$ cat src/rtl/numbers_arith_scheduler.sv
`default_nettype none
// ============================================================================
//  Module      : numbers_arith_scheduler
//  Description : Two-requester round-robin front end for a small arithmetic
//                datapath: sum/diff/prod in one cycle, quot/rem through an
//                8-iteration restoring divider, single tagged response port.
//  Revision    : 1.0 - initial release
// ============================================================================
module numbers_arith_scheduler #(
  parameter logic [4:0] DZ_QUOT = 5'h1F
) (
  input  logic       clk,
  input  logic       rst_n,
  input  logic       req0_valid,
  output logic       req0_ready,
  input  logic [7:0] req0_a,
  input  logic [4:0] req0_b,
  input  logic [2:0] req0_op,
  input  logic       req1_valid,
  output logic       req1_ready,
  input  logic [7:0] req1_a,
  input  logic [4:0] req1_b,
  input  logic [2:0] req1_op,
  output logic       rsp_valid,
  input  logic       rsp_ready,
  output logic [4:0] rsp_data,
  output logic       rsp_id,
  output logic       rsp_err,
  output logic       busy
);

  localparam logic [2:0] c_OP_SUM  = 3'd0;
  localparam logic [2:0] c_OP_DIFF = 3'd1;
  localparam logic [2:0] c_OP_PROD = 3'd2;
  localparam logic [2:0] c_OP_QUOT = 3'd3;
  localparam logic [2:0] c_OP_REM  = 3'd4;
  localparam logic [2:0] c_LAST_ITER = 3'd7;

  typedef enum logic [1:0] {
    ST_IDLE = 2'd0,
    ST_DIV  = 2'd1,
    ST_RESP = 2'd2
  } state_t;

  state_t     r_state;
  logic       r_last;       // id of the requester served most recently
  logic       r_id;
  logic [2:0] r_op;
  logic [4:0] r_b;
  logic [7:0] r_dvd;        // dividend shifts out MSB-first, quotient shifts in
  logic [5:0] r_rem;        // partial remainder
  logic [2:0] r_cnt;
  logic       r_rsp_valid;
  logic [4:0] r_rsp_data;
  logic       r_rsp_err;

  logic       w_grant0;
  logic       w_grant1;
  logic       w_accept;
  logic [7:0] w_sel_a;
  logic [4:0] w_sel_b;
  logic [2:0] w_sel_op;
  logic       w_is_div;
  logic [4:0] w_fast_data;
  logic       w_fast_err;
  logic [6:0] w_rem_shift;
  logic       w_sub_ok;
  logic [5:0] w_rem_next;
  logic [4:0] w_quo_final;

  // Round-robin grant: a lone requester wins, a tie goes to the one not served last
  always_comb begin
    w_grant0 = 1'b0;
    w_grant1 = 1'b0;
    if (req0_valid && req1_valid) begin
      if (r_last) w_grant0 = 1'b1;
      else        w_grant1 = 1'b1;
    end else if (req0_valid) begin
      w_grant0 = 1'b1;
    end else if (req1_valid) begin
      w_grant1 = 1'b1;
    end
  end

  assign req0_ready = (r_state == ST_IDLE) && w_grant0;
  assign req1_ready = (r_state == ST_IDLE) && w_grant1;
  assign w_accept   = req0_ready || req1_ready;

  assign w_sel_a  = w_grant1 ? req1_a  : req0_a;
  assign w_sel_b  = w_grant1 ? req1_b  : req0_b;
  assign w_sel_op = w_grant1 ? req1_op : req0_op;
  assign w_is_div = ((w_sel_op == c_OP_QUOT) || (w_sel_op == c_OP_REM)) && (w_sel_b != 5'd0);

  // Single-cycle results; only the low 5 bits of a matter modulo 32
  always_comb begin
    w_fast_data = 5'd0;
    w_fast_err  = 1'b0;
    case (w_sel_op)
      c_OP_SUM:  w_fast_data = w_sel_a[4:0] + w_sel_b;
      c_OP_DIFF: w_fast_data = w_sel_a[4:0] - w_sel_b;
      c_OP_PROD: w_fast_data = w_sel_a[4:0] * w_sel_b;
      c_OP_QUOT: begin
        w_fast_data = DZ_QUOT;
        w_fast_err  = 1'b1;
      end
      c_OP_REM: begin
        w_fast_data = w_sel_a[4:0];
        w_fast_err  = 1'b1;
      end
      default: begin
        w_fast_data = 5'd0;
        w_fast_err  = 1'b1;
      end
    endcase
  end

  // One restoring-division step: shift in next dividend bit, subtract if it fits
  assign w_rem_shift = {r_rem, r_dvd[7]};
  assign w_sub_ok    = (w_rem_shift >= {2'b00, r_b});
  assign w_rem_next  = w_sub_ok ? 6'(w_rem_shift - {2'b00, r_b}) : w_rem_shift[5:0];
  assign w_quo_final = {r_dvd[3:0], w_sub_ok};

  // Control FSM plus operand, divider and response registers
  always_ff @(posedge clk or negedge rst_n) begin
    if (!rst_n) begin
      r_state     <= ST_IDLE;
      r_last      <= 1'b1;
      r_id        <= 1'b0;
      r_op        <= 3'd0;
      r_b         <= 5'd0;
      r_dvd       <= 8'd0;
      r_rem       <= 6'd0;
      r_cnt       <= 3'd0;
      r_rsp_valid <= 1'b0;
      r_rsp_data  <= 5'd0;
      r_rsp_err   <= 1'b0;
    end else begin
      case (r_state)
        ST_IDLE: begin
          if (w_accept) begin
            r_id  <= w_grant1;
            r_op  <= w_sel_op;
            r_b   <= w_sel_b;
            r_dvd <= w_sel_a;
            r_rem <= 6'd0;
            r_cnt <= 3'd0;
            if (w_is_div) begin
              r_state <= ST_DIV;
            end else begin
              r_rsp_valid <= 1'b1;
              r_rsp_data  <= w_fast_data;
              r_rsp_err   <= w_fast_err;
              r_state     <= ST_RESP;
            end
          end
        end
        ST_DIV: begin
          r_rem <= w_rem_next;
          r_dvd <= {r_dvd[6:0], w_sub_ok};
          r_cnt <= r_cnt + 3'd1;
          if (r_cnt == c_LAST_ITER) begin
            r_rsp_valid <= 1'b1;
            r_rsp_err   <= 1'b0;
            r_rsp_data  <= (r_op == c_OP_QUOT) ? w_quo_final : w_rem_next[4:0];
            r_state     <= ST_RESP;
          end
        end
        ST_RESP: begin
          if (rsp_ready) begin
            r_rsp_valid <= 1'b0;
            r_last      <= r_id;
            r_state     <= ST_IDLE;
          end
        end
        default: r_state <= ST_IDLE;
      endcase
    end
  end

  assign rsp_valid = r_rsp_valid;
  assign rsp_data  = r_rsp_data;
  assign rsp_err   = r_rsp_err;
  assign rsp_id    = r_id;
  assign busy      = (r_state != ST_IDLE);

endmodule
`default_nettype wire

$ cat config.mk
export PLATFORM = ihp-sg13g2
export DESIGN_NAME = numbers_arith_scheduler
export DESIGN_NICKNAME = d
export VERILOG_FILES = /design/src/rtl/numbers_arith_scheduler.sv
export SDC_FILE = /design/constraint.sdc
export NUM_CORES = 1
export LEC_CHECK = 0
export ABC_AREA = 1
export BUFFER_PORTS_ARGS = -buffer_cell sg13g2_buf_4
export CORE_MARGIN = 24
export CORE_UTILIZATION = 40
export DETAILED_ROUTE_END_ITERATION = 16
export PLACE_DENSITY = 0.63
export SYNTH_ARGS = -nofsm -noshare
export SYNTH_HDL_FRONTEND = slang
export SYNTH_SLANG_ARGS = --single-unit
$ cat constraint.sdc
create_clock -name clk -period 3.85 [get_ports clk]
set_clock_uncertainty 0.2 [all_clocks]
set_input_delay 0.5775 -clock clk [delete_from_list [all_inputs] [get_ports clk]]
set_output_delay 0.5775 -clock clk [all_outputs]
set_load 0.03 [all_outputs]
== Yosys cells after proc, flatten, opt, wreduce, memory -nomap -nowiden ==
Index checks and enable logic that the tools add are counted.
Cells by class
  $add $sub $neg: 4
  reduce and logical (&&, ||, !) cells: 19
  multiplexer cells: 38
  equal/unequal tests: 12
  magnitude comparators: 1
  multipliers: 1
Operators with widths (number)
  $mux W5: 5
  $pmux W5 S5: 1
  $mux W8: 2
  $pmux W8 S2: 1
  $mux W1: 15
  $mux W6: 2
  $pmux W6 S2: 1
  $pmux W5 S2: 1
  $eq A3 B2 Y1 const B: 3
  $mux W2: 4
  $ne A2 B2 Y1 const B: 4
  $ge A7 B5 Y1: 1
  $eq A3 B3 Y1 const B: 2
  $mux W3: 2
  $pmux W2 S3: 1
  $pmux W3 S2: 1
  $reduce_and A2 Y1: 3
  $sub A6 B5 Y6: 1
  $add A5 B5 Y5: 1
  $mul A5 B5 Y5: 1
  $reduce_and A5 Y1: 1
  $reduce_bool A5 Y1: 1
  $sub A5 B5 Y5: 1
  $logic_and A1 B1 Y1: 4
  other kinds (14): 16
Storage, ports and cells
  output and inout port bits: 11
  input bits: 37
  word-level logic and storage cells: 86
  register bits: 36

== Logic depth before layout (Yosys ltp) ==
  depth in word-level cells: 10
  gate-level depth with buffers: 20
  gate-level depth less buffers: 19

== Worst setup path before layout ==
Ideal clock, no wire load.
  path kind: in2reg
  start point: input req0_valid
  end point: register r_rsp_err, in the netlist rsp_err
  cell stages on the path: 14
  path buffers: 2
  setup time: 0.117 ns
  arrival: 1.889 ns
  path slack: 1.644 ns
  cell sequence: nand2_2 -> nand2_2 -> buf_4 -> buf_8 -> nor2_2 -> nor2_1 -> nand2_1 -> nand3_1 -> inv_1 -> nand2_2 -> nor2_2 -> inv_4 -> nor4_1 -> a21o_1
Between the ends
  elaborated cells between the ends (all ways): 26
  classes of those cells: 6 x eq/ne; 10 x mux; 10 x reduce/logical
RTL lines
  start: declaration: RTL line 14  | input logic req0_valid,
  $mux W1 or $logic_and A1 B1 Y1 (tied branches): RTL line 78, 75
  $mux W1 (*): RTL line 75  | if (req0_valid && req1_valid) begin
  $logic_and A1 B1 Y1 (*): RTL line 86  | assign req1_ready = (r_state == ST_IDLE) && w_grant1;
  named net req1_ready: RTL line 20  | output logic req1_ready,
  $logic_or A1 B1 Y1 (*): RTL line 87  | assign w_accept = req0_ready || req1_ready;
  $ne A2 B2 Y1 (no line) (*)
  $reduce_and A4 Y1 (no line) (*)
  end signal: assignment: RTL line 152  | r_rsp_err <= w_fast_err;
  end: declaration: RTL line 55  | logic r_rsp_err;
The timed path passes the listed nets; every way through them passes the cells marked *. The select of a mux whose other input is x is not followed.
A chain may end at the register's enable or synchronous reset.

== Final worst setup path ==
  start point: input req0_valid
  end point: register r_rsp_err, in the netlist rsp_err
Between the ends
  longest elaborated chain between the ends: 9
  elaborated cells between the ends (all ways): 26
  classes of those cells: 6 x eq/ne; 10 x mux; 10 x reduce/logical
Ends and longest elaborated chain
  $mux W1 or $logic_and A1 B1 Y1 (tied branches): RTL line 78, 75
  $mux W1: RTL line 75
  $mux W3: RTL line 91  | assign w_sel_op = w_grant1 ? req1_op : req0_op;
  $eq A3 B2 Y1, or another cell as far along: RTL line 98  | case (w_sel_op)
  $reduce_or A3 Y1 (no line)
  $mux W1: RTL line 98
  $mux W1: RTL line 147  | if (w_is_div) begin
  $mux W1: RTL line 140  | if (w_accept) begin
  $pmux W1 S2: RTL line 138  | case (r_state)
Parallel ways exist; a longest one is shown, timed or not. The select of a mux whose other input is x is not followed.

==> flow_summary_export.csv <==
group,metric,value,unit
cts,clk_latency,0.22,ns
timing,finalCritPeriodShare,67.7,%
power,power_density,332,nW/um2
detailed_routing,wl_metal4,405,um
synthesis,yosys_register_bits,36,
cells_and_area,drive_above_1_share,14.8,%
detailed_routing,final_antenna_net_count,0,
detailed_routing,wl_metal3,5.46,mm
worst_setup_path,worstPathRequired,3.76,ns
cells_and_area,layout_common_cells,"nand2_1, inv_1, buf_4",
detailed_routing,first_pass_iters,5,
cts,post_cts_resized,0,
detailed_routing,detail_route.drc_violations,0,
synthesis,avgSynthCellArea,12.1,um2
floorplanning,taps,0,
floorplanning,die_area,25400,um2
cts,cts_setup_buffers,0,
detailed_routing,wl_per_cell,23.5,um
floorplanning,num_io_pins,48,
power,p_seq_share,42.7,%
timing,fin_tns_setup,0,ns
cts,cts_sinks,36,
power,power.switching,748,uW
worst_setup_path,critPathLaunchType,"input port",
cells_and_area,syn_to_final_growth,17.6,%
worst_setup_path,worstSetupPathType,"input port to flip-flop",
synthesis,synthesis.nets,448,
floorplanning,die_w,159,um
cells_and_area,multi_input_area,2810,um2
cts,ctsHoldBuffers,0,
timing,relSlewSlack,82.2,%
synthesis,synth_cells,411,
power,power.leakage,397,nW
min_path,hold_path_class,"flip-flop to flip-flop",
detailed_routing,post_drt_via_cell_ratio,5.85,
detailed_routing,drtIter0Drc,159,
cells_and_area,fillerInstances,740,
synthesis,yosys_warnings,1,
worst_setup_path,arrival,2.51,ns
detailed_routing,wl_metal2,5.39,mm
synthesis,synth_sequential_area_ratio,35.5,%
timing,hold_violations,0,
floorplanning,dieHeight,159,um
detailed_routing,vias,2807,
cts,htree_levels,3,
grt,grt_pass1_vias,2888,
worst_setup_path,cp_max_fo,8,
detailed_routing,wl,11.3,mm
timing,setup_viol,0,
timing,rsz0062_at_grt,"no",
cts,path_clk_slew,0.04,ns
power,switching_share,38.6,%
grt,grt_first_pass_wirelength,18.0,mm
grt,antenna_found_initial,0,
cells_and_area,mostFrequentLayoutCell,"nand2_1",
grt,grt-ovfl-total,0,
cells_and_area,seq_area,1760,um2
grt,grt_max_degree,9,
cts,clock_tree.buffer_depth,2,
placed_design,routabilityCongestion,0.560,
power,p_clk_share,8.9,%
timing,fanout_violations,0,
power,power,1.94,mW
timing,drv_slew,0,
power,p_int,1.19,mW
cts,numCtsBuffers,9,
floorplanning,rows,28,
outcome,outcome,"completed",
cts,cts-root-buf,"buf_4",
synthesis,synth_cell_types,27,
floorplanning,start_util,42.1,%
cells_and_area,final_net_count,515,
synthesis,syn_area,4960,um2
timing,timing.fmax,384,MHz
floorplanning,fp.coreArea,11800,um2
placed_design,dp_hpwl,9.32,mm
power,ir_worst_vdd,9.50,mV
flow_run,maxCapViolCount,0,
worst_setup_path,critPathCaptureType,"flip-flop",
cells_and_area,diodes,0,
placed_design,io_buffer_count,47,
cts,cts_tree,"built",
power,pwr-share-comb,48.3,%
grt,grt_use_total,6.12,%
timing,tightest_slew,0.447,ns
timing,fin_crit,2.61,ns
-- final timing paths --
kind | start | end | slack [ns] | depth (start not counted)
min in group asynchronous | rst_n | r_rem[5] | 0.35 | 1
worst min register to register | r_op[1] | r_op[1] | 0.1 | 2
worst max-delay path | req0_valid | rsp_err | 1.24 | 14
worst min-delay path | r_op[1] | r_op[1] | 0.1 | 2
max in group asynchronous | rst_n | rsp_data[2] | 2.54 | 3
worst max register to register | r_last | rsp_err | 1.43 | 14
-- cells by family after synthesis --
family,synth area share (%)
compound gates,16.2
xor+xnor,7.31
buf+inv,7.89
flops,35.5
mux,0.731
simple gates,32.3
-- cell type report --
type	count	area share, %
clock inverters	4	0.373
multi-input cells	312	48.1
inverters	56	5.41
repair buffers	63	13.7
flip-flops and latches	36	30.2
clock buffers	9	2.24
-- sequential cells by signal (all words and copies together) (netlist names) --
name,flops
r_dvd,8
r_rem,6
r_b,5
rsp_data,5
r_cnt,3
r_op,3
r_state,2
r_last,1
rsp_err,1
rsp_id,1
rsp_valid,1
-- critical path, stage by stage --
cell and delay [ns]:
buf_4 0.06, nand2_2 0.05, nand2_2 0.09, buf_1 0.16
o21ai_1 0.40, nand3_1 0.18, nand2b_1 0.14, o21ai_1 0.19
nand2_2 0.09, nor2_2 0.15, inv_4 0.05, buf_1 0.12
nor4_1 0.14, a21o_1 0.11
-- cells in the mapped netlist --
master    instances  area share (%)
buf_2             1            0.18
inv_4             1            0.22
dfrbpq_1         36              36
nor2_1           36             5.3
xor2_1            5             1.5
nand3_1          34             6.2
nand2_1          92              13
inv_2             3            0.44
a21o_1            4             1.0
buf_1             4            0.58
nor2b_1           6             1.1
buf_4             1            0.29
nor2_2            3            0.66
o21ai_1          50             9.1
mux2_1            2            0.73
xnor2_1          20             5.8
a22oi_1           3            0.66
inv_1            52             5.7
nand2_2           7             1.5
a221oi_1          1            0.29
a21oi_1          28             5.1
nand2b_1         15             2.7
nand3b_1          1            0.26
nor3_2            1            0.33
nor4_1            1            0.22
buf_8             1            0.48
nor3_1            3            0.55
-- stage by stage --
step	util (%)	cells	hold WS, ns	worst slack [ns]	area (um2)
6_report	49.5	480	0.0966	1.24	5840
3_5_place_dp	48.2	467	0.0847	1.00	5690
4_1_cts	49.5	480	0.0967	1.25	5840
3_3_place_gp	48.2	467	0.0813	1.12	5690
2_1_floorplan	-	411	0.0679	1.64	4960
5_1_grt	49.5	480	0.115	0.955	5840
-- layer usage --
| metal | track usage (%) | part of all wire, % | vias up |
|---|---|---|---|
| Metal2 | 13.9 | 48 | 1258 |
| Metal1 | - | - | 1486 |
| Metal4 | 0.351 | 3.6 | 2 |
| Metal3 | 10.6 | 48 | 61 |
| Metal5 | 0 | 0.098 | - |
-- power groups by stage --
stage	registers, mW	clock network [mW]	logic [mW]
finish	0.828	0.173	0.937
CTS	0.828	0.180	0.937
floorplan	0.846	0	0.639
global placement	0.831	0	0.916
detailed placement	0.833	0	0.932
global route	0.841	0.196	1.06
Note: power is estimated with default switching activity, not from simulation.
